The PDK used here is ASAP7 with modified .lib files: the timing, capacitance and power values were changed, while the .lef, .gds and wire RC files are unchanged. All results below are for the modified .lib, and differ from what the original PDK gives.

File: src/rtl/de_issue_ctrl.sv
// de_issue_ctrl
//   Issue/hazard controller between decode (DE) and address generation (AG).
//   Tracks in-flight register writes in a per-register scoreboard of small
//   counters and in-flight memory writes in a single counter, and from these
//   produces the DE->AG handshake (reg_dep, mem_dep, ld_ag, ag_vin).
//   WB retire feedback releases entries; a flush clears all tracking.
//
// Build option:
//   SB_BYPASS_EN  when defined, a same-cycle WB retire that drops a source
//                 counter (or the store counter) from 1 to 0 is forwarded so
//                 the DE instruction does not stall for that hazard.
//
// Ports:
//   clk, reset                 clock, synchronous active-high reset
//   de_v                       DE holds a valid instruction
//   de_src1/2, de_src1_v/2_v   DE source registers and their read enables
//   de_dst, de_dst_we          DE destination register and write enable
//   de_re, de_we               DE instruction reads / writes memory
//   mr_stall, mw_stall         memory read / write port stalls
//   wb_v, wb_dst, wb_dst_we    WB retire and its register write
//   wb_mw                      a memory write completed this cycle
//   flush                      pipeline flush (taken jump)
//   reg_dep, mem_dep           register / memory hazard on the DE instruction
//   ld_ag, ag_vin              AG latch enable, valid into AG
//   sb_busy                    per-register nonzero-counter flags
//   st_pend                    in-flight memory writes
//   stall_cnt                  saturating count of stalled DE cycles
module de_issue_ctrl #(
  parameter int NREG        = 8,
  parameter int SB_CNT_W    = 2,
  parameter int ST_CNT_W    = 3,
  parameter int STALL_CNT_W = 16
) (
  input  logic                   clk,
  input  logic                   reset,
  input  logic                   de_v,
  input  logic [2:0]             de_src1,
  input  logic [2:0]             de_src2,
  input  logic                   de_src1_v,
  input  logic                   de_src2_v,
  input  logic [2:0]             de_dst,
  input  logic                   de_dst_we,
  input  logic                   de_re,
  input  logic                   de_we,
  input  logic                   mr_stall,
  input  logic                   mw_stall,
  input  logic                   wb_v,
  input  logic [2:0]             wb_dst,
  input  logic                   wb_dst_we,
  input  logic                   wb_mw,
  input  logic                   flush,
  output logic                   reg_dep,
  output logic                   mem_dep,
  output logic                   ld_ag,
  output logic                   ag_vin,
  output logic [NREG-1:0]        sb_busy,
  output logic [ST_CNT_W-1:0]    st_pend,
  output logic [STALL_CNT_W-1:0] stall_cnt
);

  typedef enum logic {RUN = 1'b0, FLUSH = 1'b1} state_t;

  state_t              state;
  logic [SB_CNT_W-1:0] cnt [NREG];
  logic                wb_ret;
  logic                s1_busy, s2_busy, dst_full;
  logic                st_busy, st_full;
  logic                issue;
  logic [NREG-1:0]     sb_inc, sb_dec;
  logic                st_inc, st_dec;

  function automatic logic [STALL_CNT_W-1:0] sat_inc(input logic [STALL_CNT_W-1:0] v);
    return (v == '1) ? v : v + STALL_CNT_W'(1);
  endfunction

  assign wb_ret = wb_v & wb_dst_we;

  always_comb begin
    s1_busy  = (cnt[de_src1] != '0);
    s2_busy  = (cnt[de_src2] != '0);
    st_busy  = (st_pend != '0);
`ifdef SB_BYPASS_EN
    // A retire that empties the counter this cycle forwards its result.
    if (wb_ret && (wb_dst == de_src1) && (cnt[de_src1] == SB_CNT_W'(1)))
      s1_busy = 1'b0;
    if (wb_ret && (wb_dst == de_src2) && (cnt[de_src2] == SB_CNT_W'(1)))
      s2_busy = 1'b0;
    if (wb_mw && (st_pend == ST_CNT_W'(1)))
      st_busy = 1'b0;
`endif
    // The destination guard stays on registered values: it protects the
    // counter from wrapping, not a data dependency.
    dst_full = (cnt[de_dst] == '1);
    st_full  = (st_pend == '1);
  end

  assign reg_dep = de_v & ((de_src1_v & s1_busy) | (de_src2_v & s2_busy) |
                           (de_dst_we & dst_full));
  assign mem_dep = de_v & ((de_re & st_busy) | (de_we & st_full));
  assign ld_ag   = ~(mem_dep | mr_stall | mw_stall);
  assign ag_vin  = de_v & ~reg_dep & (state == RUN);
  assign issue   = ld_ag & ag_vin;

  always_comb begin
    sb_inc = '0;
    sb_dec = '0;
    for (int r = 0; r < NREG; r++) begin
      sb_inc[r]  = issue & de_dst_we & (de_dst == 3'(r));
      // Retiring a register with no pending write is ignored.
      sb_dec[r]  = wb_ret & (wb_dst == 3'(r)) & (cnt[r] != '0);
      sb_busy[r] = (cnt[r] != '0);
    end
  end

  assign st_inc = issue & de_we & ~st_full;
  assign st_dec = wb_mw & (st_pend != '0);

  always_ff @(posedge clk) begin
    if (reset) begin
      state     <= RUN;
      st_pend   <= '0;
      stall_cnt <= '0;
      for (int r = 0; r < NREG; r++) cnt[r] <= '0;
    end else begin
      if (de_v && !issue) stall_cnt <= sat_inc(stall_cnt);

      state <= flush ? FLUSH : RUN;

      // Entering or sitting in FLUSH wipes all tracking; anything issued or
      // retired in that cycle belongs to the squashed path.
      if (flush || state == FLUSH) begin
        st_pend <= '0;
        for (int r = 0; r < NREG; r++) cnt[r] <= '0;
      end else begin
        if (st_inc && !st_dec)      st_pend <= st_pend + ST_CNT_W'(1);
        else if (st_dec && !st_inc) st_pend <= st_pend - ST_CNT_W'(1);
        for (int r = 0; r < NREG; r++) begin
          if (sb_inc[r] && !sb_dec[r])      cnt[r] <= cnt[r] + SB_CNT_W'(1);
          else if (sb_dec[r] && !sb_inc[r]) cnt[r] <= cnt[r] - SB_CNT_W'(1);
        end
      end
    end
  end

endmodule

File: config.mk
export PLATFORM = asap7
export DESIGN_NAME = de_issue_ctrl
export DESIGN_NICKNAME = d
export VERILOG_FILES = /design/src/rtl/de_issue_ctrl.sv
export SDC_FILE = /design/constraint.sdc
export NUM_CORES = 1
export LEC_CHECK = 0
export BUFFER_PORTS_ARGS = -buffer_cell BUFx2_ASAP7_75t_R
export CORE_ASPECT_RATIO = 2
export CORE_UTILIZATION = 51
export CORNER = TC
export DETAILED_ROUTE_END_ITERATION = 10
export MAX_ROUTING_LAYER = M5
export PLACE_DENSITY = 0.79
export SLEW_MARGIN = 20
export SYNTH_ARGS = -nofsm -noshare
export SYNTH_HDL_FRONTEND = slang
export SYNTH_SLANG_ARGS = --single-unit
export TC_NLDM_LIB_FILES = /design/modified/asap7sc7p5t_AO_RVT_TT_nldm_211120.lib /design/modified/asap7sc7p5t_INVBUF_RVT_TT_nldm_220122.lib /design/modified/asap7sc7p5t_OA_RVT_TT_nldm_211120.lib /design/modified/asap7sc7p5t_SIMPLE_RVT_TT_nldm_211120.lib /design/modified/asap7sc7p5t_SEQ_RVT_TT_nldm_220123.lib
File: constraint.sdc
# times in ps, capacitances in fF
create_clock -name clk -period 320 [get_ports clk]
set_clock_uncertainty 5 [all_clocks]
set_input_delay 16 -clock clk [delete_from_list [all_inputs] [get_ports clk]]
set_output_delay 16 -clock clk [all_outputs]
set_load 5 [all_outputs]
File: asap7_excerpts/config.mk
# Some lines of asap7/config.mk
# The design's config.mk overrides what is set with ?=.
export DONT_USE_CELLS          = *x1p*_ASAP7* *xp*_ASAP7*
export DONT_USE_CELLS          += SDF* ICG*
export MIN_ROUTING_LAYER       ?= M2
export MIN_CLK_ROUTING_LAYER   ?= M4
export MAX_ROUTING_LAYER       ?= M7
File: asap7_excerpts/tech.lef
# Some lines of asap7/lef/asap7_tech_1x_201209.lef
LAYER M2
  TYPE ROUTING ;
  DIRECTION HORIZONTAL ;
  WIDTH 0.018 ;
  PITCH 0.045 0.036 ;
END M2
LAYER M3
  TYPE ROUTING ;
  DIRECTION VERTICAL ;
  PITCH 0.036 ;
  WIDTH 0.018 ;
END M3
LAYER M4
  TYPE ROUTING ;
  DIRECTION HORIZONTAL ;
  PITCH 0.048 ;
  WIDTH 0.024 ;
END M4
LAYER M5
  TYPE ROUTING ;
  DIRECTION VERTICAL ;
  PITCH 0.048 ;
  WIDTH 0.024 ;
END M5
LAYER M6
  TYPE ROUTING ;
  DIRECTION HORIZONTAL ;
  PITCH 0.064 ;
  WIDTH 0.032 ;
END M6
LAYER M7
  TYPE ROUTING ;
  DIRECTION VERTICAL ;
  PITCH 0.064 ;
  WIDTH 0.032 ;
  TYPE ROUTING ;
  DIRECTION VERTICAL ;
END M7
# Some lines of asap7/lef/asap7sc7p5t_28_R_1x_220121a.lef
SITE asap7sc7p5t
  CLASS CORE ;
  SIZE 0.054 BY 0.270 ;
END asap7sc7p5t
File: asap7_excerpts/setRC.tcl
# Some lines of asap7/setRC.tcl
# kohm/um and fF/um, for estimates until the routed wires are extracted.
set_layer_rc -layer M2 -resistance 4.62311E-02 -capacitance 1.84542E-01
set_layer_rc -layer M3 -resistance 3.63251E-02 -capacitance 1.53955E-01
set_layer_rc -layer M4 -resistance 2.03083E-02 -capacitance 1.89434E-01
set_layer_rc -layer M5 -resistance 1.93005E-02 -capacitance 1.71593E-01
set_layer_rc -layer M6 -resistance 1.18619E-02 -capacitance 1.76146E-01
set_layer_rc -layer M7 -resistance 1.25311E-02 -capacitance 1.47030E-01
set_wire_rc -signal -resistance 3.23151E-02 -capacitance 1.73323E-01
set_wire_rc -clock -resistance 5.13971E-02 -capacitance 1.44549E-01
File: asap7_excerpts/modified/cells.lib
/* modified .lib (not the original values) */
/* An excerpt, not the whole library; the values are the modified ones that the flow read. Cells:
   for some kinds of gate, the type with the most instances after synthesis (run 1). It also covers
   part of the worst setup path after synthesis (run 1). Delay tables are given for some arcs of
   that path, cut to the rows and columns near its slews and loads. Of an arc's conditions, only
   those that set its delay on the path are kept. Further tables are examples, with their first few
   index points only. All files have the units and conditions of the first. Everything else is left
   out. */
/* /design/modified/asap7sc7p5t_AO_RVT_TT_nldm_211120.lib (modified) */
library (asap7sc7p5t_AO_RVT_TT_nldm_211120) {
  delay_model : table_lookup;
  capacitive_load_unit (1,ff);
  leakage_power_unit : "1pW";
  time_unit : "1ps";
  voltage_unit : "1V";
  nom_voltage : 0.7;
  lu_table_template (delay_template_7x7_x1) {
    variable_1 : input_net_transition;
    variable_2 : total_output_net_capacitance;
  }
  cell (AO21x1_ASAP7_75t_R) {
    area : 0.08748;
    leakage_power () {
      value : 118.906;
    }
    pin (Y) {
      direction : output;
      function : "(A1 * A2) + (B)";
      timing () {
        related_pin : "A2";
        timing_sense : positive_unate;
        timing_type : combinational;
        cell_fall (delay_template_7x7_x1) {
          index_1 ("5, 10, 20");
          index_2 ("0.72, 1.44");
          values ( \
            "14.5525, 16.8752", \
            "15.6471, 17.9726", \
            "17.9707, 20.2898" \
          );
        }
      }
    }
    pin (A1) {
      direction : input;
      capacitance : 0.417019;
      rise_capacitance : 0.417019;
      fall_capacitance : 0.410609;
    }
    pin (A2) {
      direction : input;
      capacitance : 0.427515;
      rise_capacitance : 0.427515;
      fall_capacitance : 0.427207;
    }
    pin (B) {
      direction : input;
      capacitance : 0.428053;
      rise_capacitance : 0.423382;
      fall_capacitance : 0.428053;
    }
  }
}
/* /design/modified/asap7sc7p5t_INVBUF_RVT_TT_nldm_220122.lib (modified) */
library (asap7sc7p5t_INVBUF_RVT_TT_nldm_211120) {
  lu_table_template (delay_template_7x7_x1) {
    variable_1 : input_net_transition;
    variable_2 : total_output_net_capacitance;
  }
  power_lut_template (power_template_7x7_x1) {
    variable_1 : input_transition_time;
    variable_2 : total_output_net_capacitance;
  }
  cell (BUFx2_ASAP7_75t_R) {
    area : 0.0729;
    leakage_power () {
      value : 140.519;
    }
    pin (Y) {
      direction : output;
      function : "A";
    }
    pin (A) {
      direction : input;
      capacitance : 0.45948;
      rise_capacitance : 0.45948;
      fall_capacitance : 0.459438;
    }
  }
  cell (BUFx6f_ASAP7_75t_R) {
    area : 0.1458;
    pin (Y) {
      direction : output;
      function : "A";
      timing () {
        related_pin : "A";
        timing_sense : positive_unate;
        timing_type : combinational;
        cell_fall (delay_template_7x7_x1) {
          index_1 ("10, 20, 40");
          index_2 ("2.88, 5.76");
          values ( \
            "13.4412, 15.1515", \
            "16.1579, 17.844", \
            "20.728, 22.4977" \
          );
        }
      }
    }
    pin (A) {
      direction : input;
      capacitance : 1.03447;
      rise_capacitance : 1.03345;
      fall_capacitance : 1.03447;
    }
  }
  cell (INVx1_ASAP7_75t_R) {
    area : 0.04374;
    leakage_power () {
      value : 64.9717;
    }
    pin (Y) {
      direction : output;
      function : "!A";
      timing () {
        related_pin : "A";
        timing_sense : negative_unate;
        timing_type : combinational;
        cell_rise (delay_template_7x7_x1) {
          index_1 ("5, 10, 20");
          index_2 ("0.72, 1.44, 2.88");
          values ( \
            "4.62779, 6.59364, 10.4356", \
            "5.82857, 7.78265, 11.5996", \
            "7.76744, 10.23, 14.1803" \
          );
        }
      }
      internal_power () {
        related_pin : "A";
        rise_power (power_template_7x7_x1) {
          index_1 ("5, 10, 20");
          index_2 ("0.72, 1.44");
          values ( \
            "0.0984766, 0.101053", \
            "0.094152, 0.0965828", \
            "0.0926356, 0.0941722" \
          );
        }
      }
    }
    pin (A) {
      direction : input;
      capacitance : 0.551736;
      rise_capacitance : 0.551736;
      fall_capacitance : 0.551486;
    }
  }
}
/* /design/modified/asap7sc7p5t_OA_RVT_TT_nldm_211120.lib (modified) */
library (asap7sc7p5t_OA_RVT_TT_nldm_211120) {
  lu_table_template (delay_template_7x7_x1) {
    variable_1 : input_net_transition;
    variable_2 : total_output_net_capacitance;
  }
  cell (OA211x2_ASAP7_75t_R) {
    area : 0.11664;
    pin (Y) {
      direction : output;
      function : "(A1 * B * C) + (A2 * B * C)";
      timing () {
        related_pin : "C";
        timing_sense : positive_unate;
        timing_type : combinational;
        when : "(A1 * A2 * B)";
        cell_fall (delay_template_7x7_x1) {
          index_1 ("5, 10");
          index_2 ("1.44, 2.88, 5.76, 11.52");
          values ( \
            "33.6753, 37.3652, 43.2393, 52.953", \
            "35.1696, 38.881, 44.7415, 54.4585" \
          );
        }
      }
    }
    pin (A1) {
      direction : input;
      capacitance : 0.468568;
      rise_capacitance : 0.463798;
      fall_capacitance : 0.468568;
    }
    pin (A2) {
      direction : input;
      capacitance : 0.496232;
      rise_capacitance : 0.495985;
      fall_capacitance : 0.496232;
    }
    pin (B) {
      direction : input;
      capacitance : 0.37806;
      rise_capacitance : 0.37806;
      fall_capacitance : 0.372047;
    }
    pin (C) {
      direction : input;
      capacitance : 0.388276;
      rise_capacitance : 0.388276;
      fall_capacitance : 0.380022;
    }
  }
  cell (OA21x2_ASAP7_75t_R) {
    area : 0.10206;
    leakage_power () {
      value : 314.745;
    }
    pin (Y) {
      direction : output;
      function : "(A1 * B) + (A2 * B)";
    }
    pin (A1) {
      direction : input;
      capacitance : 0.532497;
      rise_capacitance : 0.525259;
      fall_capacitance : 0.532497;
    }
    pin (A2) {
      direction : input;
      capacitance : 0.561495;
      rise_capacitance : 0.560567;
      fall_capacitance : 0.561495;
    }
    pin (B) {
      direction : input;
      capacitance : 0.549748;
      rise_capacitance : 0.549748;
      fall_capacitance : 0.542507;
    }
  }
}
/* /design/modified/asap7sc7p5t_SIMPLE_RVT_TT_nldm_211120.lib (modified) */
library (asap7sc7p5t_SIMPLE_RVT_TT_nldm_211120) {
  lu_table_template (delay_template_7x7_x1) {
    variable_1 : input_net_transition;
    variable_2 : total_output_net_capacitance;
  }
  power_lut_template (power_template_7x7_x1) {
    variable_1 : input_transition_time;
    variable_2 : total_output_net_capacitance;
  }
  cell (AND2x2_ASAP7_75t_R) {
    area : 0.08748;
    leakage_power () {
      value : 242.653;
    }
    pin (Y) {
      direction : output;
      function : "(A * B)";
      timing () {
        related_pin : "A";
        timing_sense : positive_unate;
        timing_type : combinational;
        cell_rise (delay_template_7x7_x1) {
          index_1 ("5, 10");
          index_2 ("1.44, 2.88, 5.76");
          values ( \
            "15.6973, 18.5918, 23.6209", \
            "16.6758, 19.5616, 24.61" \
          );
        }
      }
    }
    pin (A) {
      direction : input;
      capacitance : 0.550992;
      rise_capacitance : 0.550992;
      fall_capacitance : 0.535917;
    }
    pin (B) {
      direction : input;
      capacitance : 0.600007;
      rise_capacitance : 0.599668;
      fall_capacitance : 0.600007;
    }
  }
  cell (NAND2x1_ASAP7_75t_R) {
    area : 0.08748;
    leakage_power () {
      value : 139.59;
    }
    pin (Y) {
      direction : output;
      function : "(!A) + (!B)";
      timing () {
        related_pin : "A";
        timing_sense : negative_unate;
        timing_type : combinational;
        cell_rise (delay_template_7x7_x1) {
          index_1 ("5, 10, 20");
          index_2 ("0.72, 1.44");
          values ( \
            "5.18855, 6.67065", \
            "6.04625, 7.577", \
            "7.87535, 9.37725" \
          );
        }
      }
    }
    pin (A) {
      direction : input;
      capacitance : 0.960478;
      rise_capacitance : 0.960478;
      fall_capacitance : 0.925352;
    }
    pin (B) {
      direction : input;
      capacitance : 0.960621;
      rise_capacitance : 0.959178;
      fall_capacitance : 0.960621;
    }
  }
  cell (NOR2x1_ASAP7_75t_R) {
    area : 0.08748;
    leakage_power () {
      value : 113.247;
    }
    pin (Y) {
      direction : output;
      function : "(!A * !B)";
      timing () {
        related_pin : "A";
        timing_sense : negative_unate;
        timing_type : combinational;
        cell_rise (delay_template_7x7_x1) {
          index_1 ("5, 10");
          index_2 ("0.72, 1.44");
          values ( \
            "6.36236, 8.28569", \
            "7.39311, 9.33163" \
          );
        }
      }
    }
    pin (A) {
      direction : input;
      capacitance : 0.941278;
      rise_capacitance : 0.905918;
      fall_capacitance : 0.941278;
    }
    pin (B) {
      direction : input;
      capacitance : 0.956149;
      rise_capacitance : 0.956149;
      fall_capacitance : 0.953827;
    }
  }
  cell (OR3x1_ASAP7_75t_R) {
    area : 0.08748;
    leakage_power () {
      value : 180.779;
    }
    pin (Y) {
      direction : output;
      function : "(A) + (B) + (C)";
      timing () {
        related_pin : "C";
        timing_sense : positive_unate;
        timing_type : combinational;
        cell_fall (delay_template_7x7_x1) {
          index_1 ("20, 40");
          index_2 ("0.72, 1.44, 2.88");
          values ( \
            "29.2927, 32.669, 38.2391", \
            "32.7594, 36.1689, 41.7775" \
          );
        }
      }
    }
    pin (A) {
      direction : input;
      capacitance : 0.544188;
      rise_capacitance : 0.544188;
      fall_capacitance : 0.542259;
    }
    pin (B) {
      direction : input;
      capacitance : 0.508817;
      rise_capacitance : 0.498404;
      fall_capacitance : 0.508817;
    }
    pin (C) {
      direction : input;
      capacitance : 0.50908;
      rise_capacitance : 0.497695;
      fall_capacitance : 0.50908;
    }
  }
  cell (XNOR2x2_ASAP7_75t_R) {
    area : 0.16038;
    leakage_power () {
      value : 260.191;
    }
    pin (Y) {
      direction : output;
      function : "(A * B) + (!A * !B)";
      timing () {
        related_pin : "A";
        timing_sense : positive_unate;
        timing_type : combinational;
        when : "B";
        cell_rise (delay_template_7x7_x1) {
          index_1 ("5, 10");
          index_2 ("1.44, 2.88");
          values ( \
            "14.3002, 16.7136", \
            "15.0542, 17.4673" \
          );
        }
      }
      internal_power () {
        related_pin : "B";
        when : "!A";
        rise_power (power_template_7x7_x1) {
          index_1 ("5, 10, 20");
          index_2 ("1.44, 2.88, 5.76");
          values ( \
            "0.401547, 0.407974, 0.414289", \
            "0.3983, 0.404461, 0.410545", \
            "0.39352, 0.39968, 0.406111" \
          );
        }
      }
    }
    pin (A) {
      direction : input;
      capacitance : 1.02129;
      rise_capacitance : 1.01681;
      fall_capacitance : 1.02129;
    }
    pin (B) {
      direction : input;
      capacitance : 0.987365;
      rise_capacitance : 0.987365;
      fall_capacitance : 0.877559;
    }
  }
}
/* /design/modified/asap7sc7p5t_SEQ_RVT_TT_nldm_220123.lib (modified) */
library (asap7sc7p5t_SEQ_RVT_TT_nldm_220123) {
  lu_table_template (delay_template_7x7) {
    variable_1 : input_net_transition;
    variable_2 : total_output_net_capacitance;
  }
  power_lut_template (passive_power_template_7x1) {
    variable_1 : input_transition_time;
  }
  cell (DFFHQNx1_ASAP7_75t_R) {
    area : 0.2916;
    leakage_power () {
      value : 238.926;
    }
    pin (QN) {
      direction : output;
      function : "IQN";
      timing () {
        related_pin : "CLK";
        timing_sense : non_unate;
        timing_type : rising_edge;
        cell_fall (delay_template_7x7) {
          index_1 ("5, 10, 20");
          index_2 ("1.44, 2.88");
          values ( \
            "43.541, 50.6926", \
            "45.0352, 52.1875", \
            "47.8499, 55.0007" \
          );
        }
      }
    }
    pin (CLK) {
      direction : input;
      capacitance : 0.484231;
      rise_capacitance : 0.483956;
      fall_capacitance : 0.484231;
      internal_power () {
        when : "(!D * !QN)";
        fall_power (passive_power_template_7x1) {
          index_1 ("5, 10, 20");
          values ( \
            "0.688604, 0.684486, 0.677407" \
          );
        }
      }
    }
    pin (D) {
      direction : input;
      capacitance : 0.569998;
      rise_capacitance : 0.569998;
      fall_capacitance : 0.56682;
    }
    ff (IQN,IQNN) {
      clocked_on : "CLK";
      next_state : "!D";
    }
  }
}
# results with the modified .lib
* Word-level counts from Yosys, hierarchy flattened
Memories as Yosys holds them, arrays and structs flattened.
Cells that the tools add are included.
W data, S select, Z words.
** Storage, ports and cells
- Register bits :: 20
- Latch bits :: 0
- Memory bits (writable) :: 16
- ROM bits :: 0
- Input bits :: 26
- Output and inout port bits :: 31
- Logic and storage cells :: 272
- Memories :: 1
** Cells by class
- Add/subtract/negate cells :: 19
- Multipliers :: 0
- Divide/modulo/power cells :: 0
- Magnitude comparators :: 0
- Equality and inequality tests :: 17
- Shift-type cells :: 0
- Multiplexer cells :: 104
- Bitwise gates (word level) :: 73
- Reductions and logical operators :: 55
** Memories
- cnt :: words 8, bits a word 2, rd ports 11, clocked after memory_dff 0, write ports 8, RTL line 64 : logic [SB_CNT_W-1:0] cnt [NREG];
** Operator list (count)
- $mux W1 :: 78
- $mux W2 :: 24
- $and A1 B1 Y1 :: 39
- $or A1 B1 Y1 :: 29
- $eq A3 B3 Y1 const B :: 9
- $reduce_bool A2 Y1 :: 11
- $logic_and A1 B1 Y1 :: 19
- $logic_not A1 Y1 :: 19
- $add A16 B1 Y16 const B :: 1
- $add A2 B1 Y2 const B :: 8
- $eq A16 B16 Y1 const B :: 1
- $sub A2 B1 Y2 const B :: 8
- $eq A3 B2 Y1 const B :: 4
- $eq A3 B1 Y1 const B :: 2
- $logic_not A3 Y1 :: 2
- $mux W3 :: 2
- $not A1 Y1 :: 5
- $add A3 B1 Y3 const B :: 1
- $reduce_bool A3 Y1 :: 1
- $sub A3 B1 Y3 const B :: 1
- $eq A2 B2 Y1 const B :: 1
- $reduce_and A2 Y1 :: 1
- $reduce_or A2 Y1 :: 1
- $logic_or A1 B1 Y1 :: 1

* Logic depth before layout (Yosys ltp)
Gate-level depths: netlist (run 1).
An unclocked memory read counts as a cell.
- Depth in word-level cells :: 20
- Mapped depth :: 12
- Mapped depth without buffers :: 9

* Least setup slack after synthesis (run 1)
Ideal clock, no wire load.
- Kind :: reg-to-reg
- From :: register stall_cnt[1]
- To :: register stall_cnt[10]
- Setup time :: 3.9 ps
- Arrival :: 315.8 ps
- Required time :: 311.1 ps
- Path slack :: -4.6 ps
- Stages on the path, launching flop included :: 10
- Buffers on the path :: 1
- Period minus slack after synthesis :: 324.6 ps
- Cells stage by stage :: DFFHQNx1 -> OR3x2 -> OR3x1 -> OR2x2 -> OR4x1 -> OA21x2 -> OA211x2 -> AO21x1 -> OA211x2 -> BUFx6f
** Between the ends
- Cells in the longest elaborated chain, start to end :: 3
- Elaborated cells between the ends (all ways) :: 4
- Classes of those cells :: 1 x add/sub; 1 x eq/ne; 1 x bitwise; 1 x reduce/logical
** Ends and longest elaborated chain
- start: declaration :: RTL line 58 : output logic [STALL_CNT_W-1:0] stall_cnt
- start signal: assignment :: RTL line 125 : if (de_v && !issue) stall_cnt <= sat_inc(stall_cnt);
- branches (longest 3 deep; another with $add A16 B1 Y16)
Parallel ways; which one is timed is not known.
A chain may end at the register's enable or synchronous reset.

* Worst setup path in the final report (run 1)
- From :: register stall_cnt[5]
- To :: register stall_cnt[11]
Same word-level chain as after synthesis.

* Cells and area after synthesis (run 1), for the excerpt's cell types
** Cells by type
- INVx1 :: count 42, area 1.837 um2
- DFFHQNx1 :: count 36, area 10.498 um2
- XNOR2x2 :: count 19, area 3.047 um2
- AO21x1 :: count 19, area 1.662 um2
- OR3x1 :: count 19, area 1.662 um2
- AND2x2 :: count 18, area 1.575 um2
- NAND2x1 :: count 18, area 1.575 um2
- OA21x2 :: count 17, area 1.735 um2
- OA211x2 :: count 15, area 1.750 um2
- BUFx2 :: count 15, area 1.094 um2
- NOR2x1 :: count 11, area 0.962 um2
- BUFx6f :: count 3, area 0.437 um2
- other types (17) :: count 80, area 9.185 um2
- all cells :: count 312, area 37.019 um2

* Cell delays on the worst setup path before layout (run 1)
Ideal clock, no wire load.
** Launch
- Kind :: reg-to-reg
- Launch clock arrival :: 0.0 ps
** Arc by arc
- DFFHQNx1 :: pins CLK to QN, edges rise to fall, slew at the input 0.0 ps, load 2.76 fF, cell delay 48.6 ps, arrival at the output 48.6 ps
- OR3x2 :: pins C to Y, edges fall to fall, slew at the input 29.4 ps, load 3.46 fF, cell delay 42.8 ps, arrival at the output 91.4 ps
- OR3x1 :: pins C to Y, edges fall to fall, slew at the input 20.3 ps, load 1.53 fF, cell delay 33.1 ps, arrival at the output 124.5 ps
- OR2x2 :: pins B to Y, edges fall to fall, slew at the input 16.4 ps, load 1.67 fF, cell delay 25.1 ps, arrival at the output 149.6 ps
- OR4x1 :: pins C to Y, edges fall to fall, slew at the input 11.4 ps, load 2.01 fF, cell delay 41.4 ps, arrival at the output 190.9 ps
- OA21x2 :: pins A2 to Y, edges fall to fall, slew at the input 21.6 ps, load 0.75 fF, cell delay 24.7 ps, arrival at the output 215.6 ps
- OA211x2 :: pins C to Y, edges fall to fall, slew at the input 8.5 ps, load 3.27 fF, cell delay 39.2 ps, arrival at the output 254.8 ps
- AO21x1 :: pins A2 to Y, edges fall to fall, slew at the input 19.8 ps, load 0.37 fF, cell delay 16.8 ps, arrival at the output 271.6 ps
- OA211x2 :: pins B to Y, edges fall to fall, slew at the input 6.2 ps, load 1.03 fF, cell delay 31.3 ps, arrival at the output 302.9 ps
- BUFx6f :: pins A to Y, edges fall to fall, slew at the input 12.9 ps, load 0.57 fF, cell delay 12.9 ps, arrival at the output 315.8 ps
** At the end point
- Arrival :: 315.8 ps
- Required time :: 311.1 ps
- Path slack :: -4.6 ps

# results with the modified .lib
==> results of run 1 <==
-- flip-flops by register name (all words and copies together) (netlist names) --
signal / flops
stall_cnt: 16
st_pend: 3
cnt: 16
state: 1
-- worst max-delay path, cell delays in order, from the launching register on --
cell      delay (ps)
DFFHQNx1          48
OR4x1             40
OR3x1             33
OR2x2             26
OR4x1             43
OA21x2            25
OA211x2           39
AO21x1            17
OA211x2           30
-- report_power, final --
part | switching [mW] | internal (mW) | leakage (nW) | total [mW]
logic | 0.0253 | 0.0188 | 47.7 | 0.0442
registers | 0.000708 | 0.162 | 8.21 | 0.162
clock network | 0.0470 | 0.0599 | 1.36 | 0.107
total | 0.0730 | 0.240 | 57.3 | 0.313
-- layer usage --
| layer | GRT usage [%] | wire [µm] | vias to the layer above |
|---|---|---|---|
| M6 | - | 0 | 0 |
| M7 | - | 0 | - |
| M1 | - | - | 1207 |
| M4 | 2.52 | 56 | 30 |
| M3 | 20.9 | 440 | 178 |
| M2 | 14.9 | 245 | 1524 |
| M5 | 2.41 | 23 | 0 |
-- Yosys cell counts, types with 3 or more instances --
cell type,instances,area (µm²)
INVx1,42,1.84
DFFHQNx1,36,10.5
AO21x1,19,1.66
OR3x1,19,1.66
XNOR2x2,19,3.05
AND2x2,18,1.57
NAND2x1,18,1.57
OA21x2,17,1.74
BUFx2,15,1.09
OA211x2,15,1.75
AND3x1,12,1.05
OR4x1,12,1.22
AND4x1,11,1.12
NOR2x1,11,0.962
OR2x2,10,0.875
AOI211x1,8,1.40
OAI21x1,8,0.933
NOR3x1,4,0.642
OR5x1,4,0.467
AOI21x1,3,0.350
BUFx6f,3,0.437
-- layout make-up --
class	count	area (µm²)	share of cell area (%)
Clock inverter	1	0.0729	0.162
Sequential cell	36	10.5	23.3
Tap cell	88	2.57	5.71
Inverter	42	1.84	4.09
Timing Repair Buffer	78	5.99	13.3
Multi-Input combinational cell	215	23.1	51.3
Clock buffer	7	0.933	2.08
-- logic make-up (layout without fill, tap and decap cells) --
logic type / Yosys count / in the layout / share of synthesized area (%)
AND/OR/NAND/NOR: 123 / 123 / 31.4
AO/OA/AOI/OAI: 73 / 73 / 22.7
buffers and inverters: 61 / 128 / 9.33
flip-flops: 36 / 36 / 28.4
XOR/XNOR: 19 / 19 / 8.23
-- worst paths after layout --
check / from / end / slack [ps]
setup / recovery: stall_cnt[5]$_SDFFE_PP0P_ / stall_cnt[11]$_SDFFE_PP0P_ / 8
hold / removal: reset / stall_cnt[15]$_SDFFE_PP0P_ / 5
setup reg to reg: stall_cnt[5]$_SDFFE_PP0P_ / stall_cnt[11]$_SDFFE_PP0P_ / 8
hold reg to reg: cnt[6][0]$_SDFFCE_PN0P_ / cnt[6][1]$_SDFFCE_PN0P_ / 48
-- what timing repair did --
item	in CTS	in global routing
endpoints found under the hold margin	5	0
setup endpoints to repair	0	1
hold buffers	5	0
setup buffers	0	1
==> impl_metrics.yaml, run 1 <==
power:
  p_leak_nw: 57.3
  vdd_drop_max_v: 0.00199
  fin_total_pwr_uw: 313
  power-per-cell-area_nw_per_um2: 6970
timing:
  fmax_mhz: 3200
  worst_slack_ps: 7.53
  worstMarginPinSlew_ps: 113
  whs_ps: 4.79
  hold_viol: 0
  tns_ps: 0
  relSlewSlack_pct: 64.8
  rsz0062_at_grt: "false"
  setup_viol: 0
  post-route-period-util_pct: 97.6
  final_max_slew_viol_count: 0
  min_period_ps: 312
route:
  finalWirelength_um: 764
  via_per_inst: 6.29
  ant_nets: 0
  drtIter0Drc: 39
  first_pass_iters: 2
  wire_per_inst_um: 1.64
  vias: 2939
  drc_errors: 0
synthesis:
  yosys_warnings: 1
  syn_nets: 338
  synth_ff_type: "DFFHQNx1"
  ys_ff_latch: 36
  seq_area_frac_synth_pct: 28.4
  syn_area_per_cell_um2: 0.119
  synth.distinct_cells: 29
  synth_area_um2: 37.0
  synthArstFlopShare_pct: 0
  syn_inst: 312
finish:
  final_cell_mix: "61 x BUFx2, 42 x INVx1, 36 x DFFHQNx1"
  drive_gt1_share_pct: 44.9
  fin_util_pct: 63.1
  fillers: 418
  area_growth_pct: 21.5
  layout_commonest_cell: "BUFx2"
  layout.cells.non_filler: 467
  fin_nets: 404
  diodes: 0
  stdcell_area_um2: 45.0
grt:
  grt_pass1_wl_mm: 1.25
  grt_max_degree: 19
  gr-total-overflow: 0
  grtUsageTotal_pct: 11.1
  grt_pass1_vias: 2851
critical_path:
  critPathLaunchType: "register"
  crit_arrival_ps: 345
  cp_max_fo: 5
  reg2regPathDepth: 8
  cp-end-kind: "register"
  crit_type: "register to register"
  cp.required_ps: 353
clocking:
  cts_max_path_buffers: 2
  cts_root_buffer: "BUFx4"
  cts_tree: "done"
  cts_resized: 0
  path_clk_slew_ps: 17
  clock-sinks: 36
  cts_inserted_buffers: 5
  clk_latency_ps: 42
  h-tree-depth: 2
die:
  chipWidth_um: 8.02
  start_util_pct: 52.0
  die_y_um: 14.0
  coreArea_um2: 71.2
  ios: 57
  dieArea_um2: 113
  row_count: 44
outcome:
  status: "finished, final reports clean"
place:
  routabilityCongestion: 0.589
  place_hpwl_um: 619
  place_inst: 453
  port_buffers: 56
  post-place-ws_ps: 10.7
  place_area_um2: 43.5
min_path:
  hp-class: "primary input to register"
  hold_path_depth: 4
job:
  max-cap-violations: 0
Note: power is estimated with default switching activity, not from simulation.
==> run 2: changes to the inputs <==
--- a/config.mk
+++ b/config.mk
@@ -5,13 +5,13 @@
 export SDC_FILE = /design/constraint.sdc
 export NUM_CORES = 1
 export LEC_CHECK = 0
-export BUFFER_PORTS_ARGS = -buffer_cell BUFx2_ASAP7_75t_R
 export CORE_ASPECT_RATIO = 2
-export CORE_UTILIZATION = 51
+export CORE_UTILIZATION = 57
 export CORNER = TC
 export DETAILED_ROUTE_END_ITERATION = 10
+export DONT_BUFFER_PORTS = 1
 export MAX_ROUTING_LAYER = M5
-export PLACE_DENSITY = 0.79
+export PLACE_DENSITY = 0.78
 export SLEW_MARGIN = 20
 export SYNTH_ARGS = -nofsm -noshare
 export SYNTH_HDL_FRONTEND = slang
# results with the modified .lib
==> impl_metrics.yaml, run 2 (same netlist as run 1, synthesis figures left out) <==
job:
  max-cap-violations: 0
finish:
  area.sequential_um2: 10.5
  drive_gt1_share_pct: 38.1
  fin_util_pct: 66.3
  stdcell_area_um2: 41.6
  final_cell_mix: "42 x INVx1, 36 x DFFHQNx1, 22 x BUFx3"
  fillers: 362
  area_growth_pct: 12.4
  multi_input_comb_area_um2: 23.1
  fin_nets: 362
  diodes: 0
  layout_commonest_cell: "INVx1"
  reg_top3: "cnt (16), stall_cnt (16), st_pend (3)"
die:
  start_util_pct: 59.0
  chipWidth_um: 7.70
  die_y_um: 13.4
  ios: 57
  row_count: 41
  dieArea_um2: 103
  coreArea_um2: 62.8
clocking:
  cts_inserted_buffers: 5
  path_clk_slew_ps: 16
  cts_max_path_buffers: 2
  cts_root_buffer: "BUFx4"
  clock-sinks: 36
  h-tree-depth: 2
  cts_tree: "done"
  clk_latency_ps: 41
critical_path:
  rr_startpoint: "stall_cnt[5]$_SDFFE_PP0P_"
  crit_path_top_delay_cell: "DFFHQNx1"
  max_stage_delay_ps: 48
  cp-end-kind: "register"
  critPathLaunchType: "register"
  crit_type: "register to register"
  cp.required_ps: 352
  cp_max_fo: 6
  crit_arrival_ps: 344
  reg2regPathDepth: 8
  ff2ff_setup_slack_ps: 8
  cp-startpoint: "stall_cnt[5]$_SDFFE_PP0P_"
  cp-endpoint: "stall_cnt[11]$_SDFFE_PP0P_"
  path_cells: "OR4x1 -> OR3x1 -> OR2x2 -> OR4x1 -> OA21x2 -> OA211x2 -> AO21x1 -> OA211x2"
  r2r-end: "stall_cnt[11]$_SDFFE_PP0P_"
route:
  wl_m2_um: 226
  wire_per_inst_um: 1.78
  first_pass_iters: 2
  ant_nets: 0
  drtIter0Drc: 49
  m3_length_um: 403
  drc_errors: 0
  vias: 2760
  via_per_inst: 6.60
  finalWirelength_um: 742
  wl_m4_um: 68
timing:
  post-route-period-util_pct: 97.6
  relSlewSlack_pct: 64.1
  final_max_slew_viol_count: 0
  tns_ps: 0
  min_period_ps: 312
  whs_ps: 1.13
  rsz0062_at_grt: "false"
  worstMarginPinSlew_ps: 115
  fmax_mhz: 3200
  hold_viol: 0
  setup_viol: 0
place:
  port_buffers: 0
  place_hpwl_um: 593
  routabilityCongestion: 0.587
  place_area_um2: 39.8
grt:
  grtUsageTotal_pct: 11.8
  grt_max_degree: 19
  grt_pass1_wl_mm: 1.20
  grt_pass1_vias: 2709
  gr-total-overflow: 0
power:
  p_comb_share_pct: 12.0
  power-per-cell-area_nw_per_um2: 6920
  vdd_drop_max_v: 0.00743
  seqPwrFrac_pct: 56.4
  power.share.switching_pct: 22.3
  p_clk_share_pct: 31.6
  netSwitchingPower_uw: 64.2
  p_leak_nw: 53.2
  fin_total_pwr_uw: 288
  p_int_uw: 224
min_path:
  hp-class: "primary input to register"
outcome:
  status: "finished, final reports clean"
[run 2: changes by cell type in the layout (fill, tap and decap cells not counted), sizes merged]
cell	before	now
BUF	85	43
INV	43	42
[run 2: repair_timing]
action	CTS	global route
hold buffers	13	0
endpoints found under the hold margin	15	0
endpoints found under the setup margin	0	3
setup buffers	0	1
gates resized for setup	0	1
[run 2: final cells by class]
cell class,instances,area share [%]
clock buffers,7,1.93
inverters,42,4.41
multi-input cells,215,55.4
flip-flops and latches,36,25.2
well taps,82,5.74
repair buffers,36,7.25
[run 2: worst min-delay path by stage]
stage	from	slack [ps]	depth (start not counted)	to
after floorplan	reset	7	1	stall_cnt[12]$_SDFFE_PP0P_
after global placement	reset	7	1	stall_cnt[12]$_SDFFE_PP0P_
after detailed placement	reset	7	1	stall_cnt[12]$_SDFFE_PP0P_
after CTS	de_dst[0]	0.6	3	cnt[2][1]$_SDFFCE_PN0P_
after global routing	de_dst[1]	0.7	3	cnt[0][0]$_DFFE_PP_
final	de_dst[0]	1	3	cnt[2][1]$_SDFFCE_PN0P_
[run 2: per-layer routing]
| metal | vias up | track usage [%] | share of wire, % |
|---|---|---|---|
| M6 | 0 | - | 0 |
| M5 | 0 | 4.34 | 5.9 |
| M1 | 1122 | - | - |
| M7 | - | - | 0 |
| M4 | 30 | 3.20 | 9.2 |
| M2 | 1467 | 15.7 | 30 |
| M3 | 141 | 20.3 | 54 |
[run 2: per-stage QoR]
stage | cells | worst slack [ps]
after floorplan | 312 | -1.95
after detailed placement | 397 | 6.40
final | 418 | 7.66
after global routing | 418 | 0.0926
after CTS | 417 | 7.28
after global placement | 397 | 10.1
[run 2: worst max-delay path, delay by kind of cell (launching register included)]
family	cells	cell delay [ps]
simple gates	4	142
flops	1	48
compound gates	4	112
[run 2: power by group through the flow]
stage / Sequential (mW) / Clock [mW] / Combinational [mW]
4_1_cts: 0.163 / 0.0924 / 0.0344
6_report: 0.162 / 0.0912 / 0.0345
3_3_place_gp: 0.168 / 0 / 0.0311
5_1_grt: 0.162 / 0.0966 / 0.0361
3_5_place_dp: 0.168 / 0 / 0.0313
2_1_floorplan: 0.168 / 0 / 0.0287
==> run 3: changes to the inputs <==
--- a/config.mk
+++ b/config.mk
@@ -12,6 +12,7 @@
 export DONT_BUFFER_PORTS = 1
 export MAX_ROUTING_LAYER = M5
 export PLACE_DENSITY = 0.78
+export RECOVER_POWER = 100
 export SLEW_MARGIN = 20
 export SYNTH_ARGS = -nofsm -noshare
 export SYNTH_HDL_FRONTEND = slang
# results with the modified .lib
==> impl_metrics.yaml, run 3 (same netlist as run 1, synthesis figures left out) <==
die:
  ios: 57
  dieArea_um2: 103
  coreArea_um2: 62.8
  start_util_pct: 59.0
  row_count: 41
  die_y_um: 13.4
  chipWidth_um: 7.70
timing:
  final_max_slew_viol_count: 0
  hold_viol: 0
  setup_viol: 0
  rsz0062_at_grt: "false"
  tns_ps: 0
  min_period_ps: 312
  post-route-period-util_pct: 97.4
  fmax_mhz: 3210
  relSlewSlack_pct: 63.8
  worstMarginPinSlew_ps: 116
grt:
  gr-total-overflow: 0
  grt_max_degree: 19
  grt_pass1_wl_mm: 1.20
  grtUsageTotal_pct: 11.8
  grt_pass1_vias: 2709
route:
  wl_m2_um: 226
  ant_nets: 0
  drtIter0Drc: 49
  wire_per_inst_um: 1.77
  finalWirelength_um: 740
  first_pass_iters: 3
  m3_length_um: 404
  drc_errors: 0
  via_per_inst: 6.53
  vias: 2729
  wl_m4_um: 66
place:
  place_hpwl_um: 593
  routabilityCongestion: 0.587
  port_buffers: 0
  place_area_um2: 39.8
critical_path:
  cp-end-kind: "register"
  r2r-end: "stall_cnt[11]$_SDFFE_PP0P_"
  crit_arrival_ps: 343
  cp_max_fo: 6
  crit_type: "register to register"
  cp.required_ps: 352
  ff2ff_setup_slack_ps: 8
  critPathLaunchType: "register"
  rr_startpoint: "stall_cnt[5]$_SDFFE_PP0P_"
  reg2regPathDepth: 8
power:
  fin_total_pwr_uw: 288
  p_leak_nw: 52.0
  vdd_drop_max_v: 0.00706
  power-per-cell-area_nw_per_um2: 6950
finish:
  reg_top3: "cnt (16), stall_cnt (16), st_pend (3)"
  fin_util_pct: 65.9
  layout_commonest_cell: "INVx1"
  final_cell_mix: "42 x INVx1, 36 x DFFHQNx1, 30 x BUFx2"
  diodes: 0
  drive_gt1_share_pct: 38.1
  fin_nets: 362
  area_growth_pct: 11.8
  stdcell_area_um2: 41.4
min_path:
  hold_path_depth: 3
  hp-start: "de_dst[0]"
  hp-class: "primary input to register"
  hold_end: "cnt[2][1]$_SDFFCE_PN0P_"
clocking:
  cts_tree: "done"
  clock-sinks: 36
  h-tree-depth: 2
  cts_root_buffer: "BUFx4"
  cts_inserted_buffers: 5
  path_clk_slew_ps: 16
  cts_max_path_buffers: 2
  clk_latency_ps: 41
job:
  max-cap-violations: 0
outcome:
  status: "finished, final reports clean"
[run 3: routing by layer]
metal	GRT usage (%)	vias up	part of all wire (%)
M7	-	-	0
M5	4.34	0	5.8
M3	20.3	135	55
M6	-	0	0
M1	-	1122	-
M2	15.7	1442	31
M4	3.20	30	8.9
[run 3: area by class of cell]
cell class | count | area (µm²)
Inverter | 42 | 1.84
Multi-Input combinational cell | 215 | 23.1
Sequential cell | 36 | 10.5
Fill cell | 366 | 21.4
Timing Repair Buffer | 36 | 2.77
Clock buffer | 7 | 0.802
Tap cell | 82 | 2.39
[run 3: how the worst max path moves through the flow]
stage	to	slack [ps]	from
after floorplan	stall_cnt[10]$_SDFFE_PP0P_	-2	stall_cnt[1]$_SDFFE_PP0P_
after global placement	stall_cnt[7]$_SDFFE_PP0P_	10	stall_cnt[5]$_SDFFE_PP0P_
after detailed placement	stall_cnt[7]$_SDFFE_PP0P_	6	stall_cnt[5]$_SDFFE_PP0P_
after CTS	stall_cnt[10]$_SDFFE_PP0P_	7	stall_cnt[5]$_SDFFE_PP0P_
after global routing	stall_cnt[11]$_SDFFE_PP0P_	0.6	stall_cnt[5]$_SDFFE_PP0P_
final	stall_cnt[11]$_SDFFE_PP0P_	8	stall_cnt[5]$_SDFFE_PP0P_
[run 3: through the flow]
stage	hold WS [ps]	worst slack, ps	cells
finish	1.20	8.29	418
global route	0.659	0.593	418
CTS	0.592	7.28	417
detailed placement	7.41	6.40	397
global placement	7.36	10.1	397
floorplan	6.63	-1.95	312
[run 3: power by group]
part | internal [mW] | switching [mW]
Sequential | 0.162 | 0.000622
Combinational | 0.0137 | 0.0204
Clock | 0.0480 | 0.0429
[run 3: worst max-delay path: stages (launching register included)]
cell and delay (ps):
DFFHQNx1 48, OR4x1 40, OR3x1 33, OR2x2 26, OR4x1 43, OA21x2 25
OA211x2 39, AO21x1 18, OA211x2 30
[run 3: what timing repair did]
item                                   CTS  global route
setup buffers                            0             1
setup endpoints to repair                0             3
hold buffers                            13             0
endpoints found under the hold margin   15             0
resized for setup                        0             1
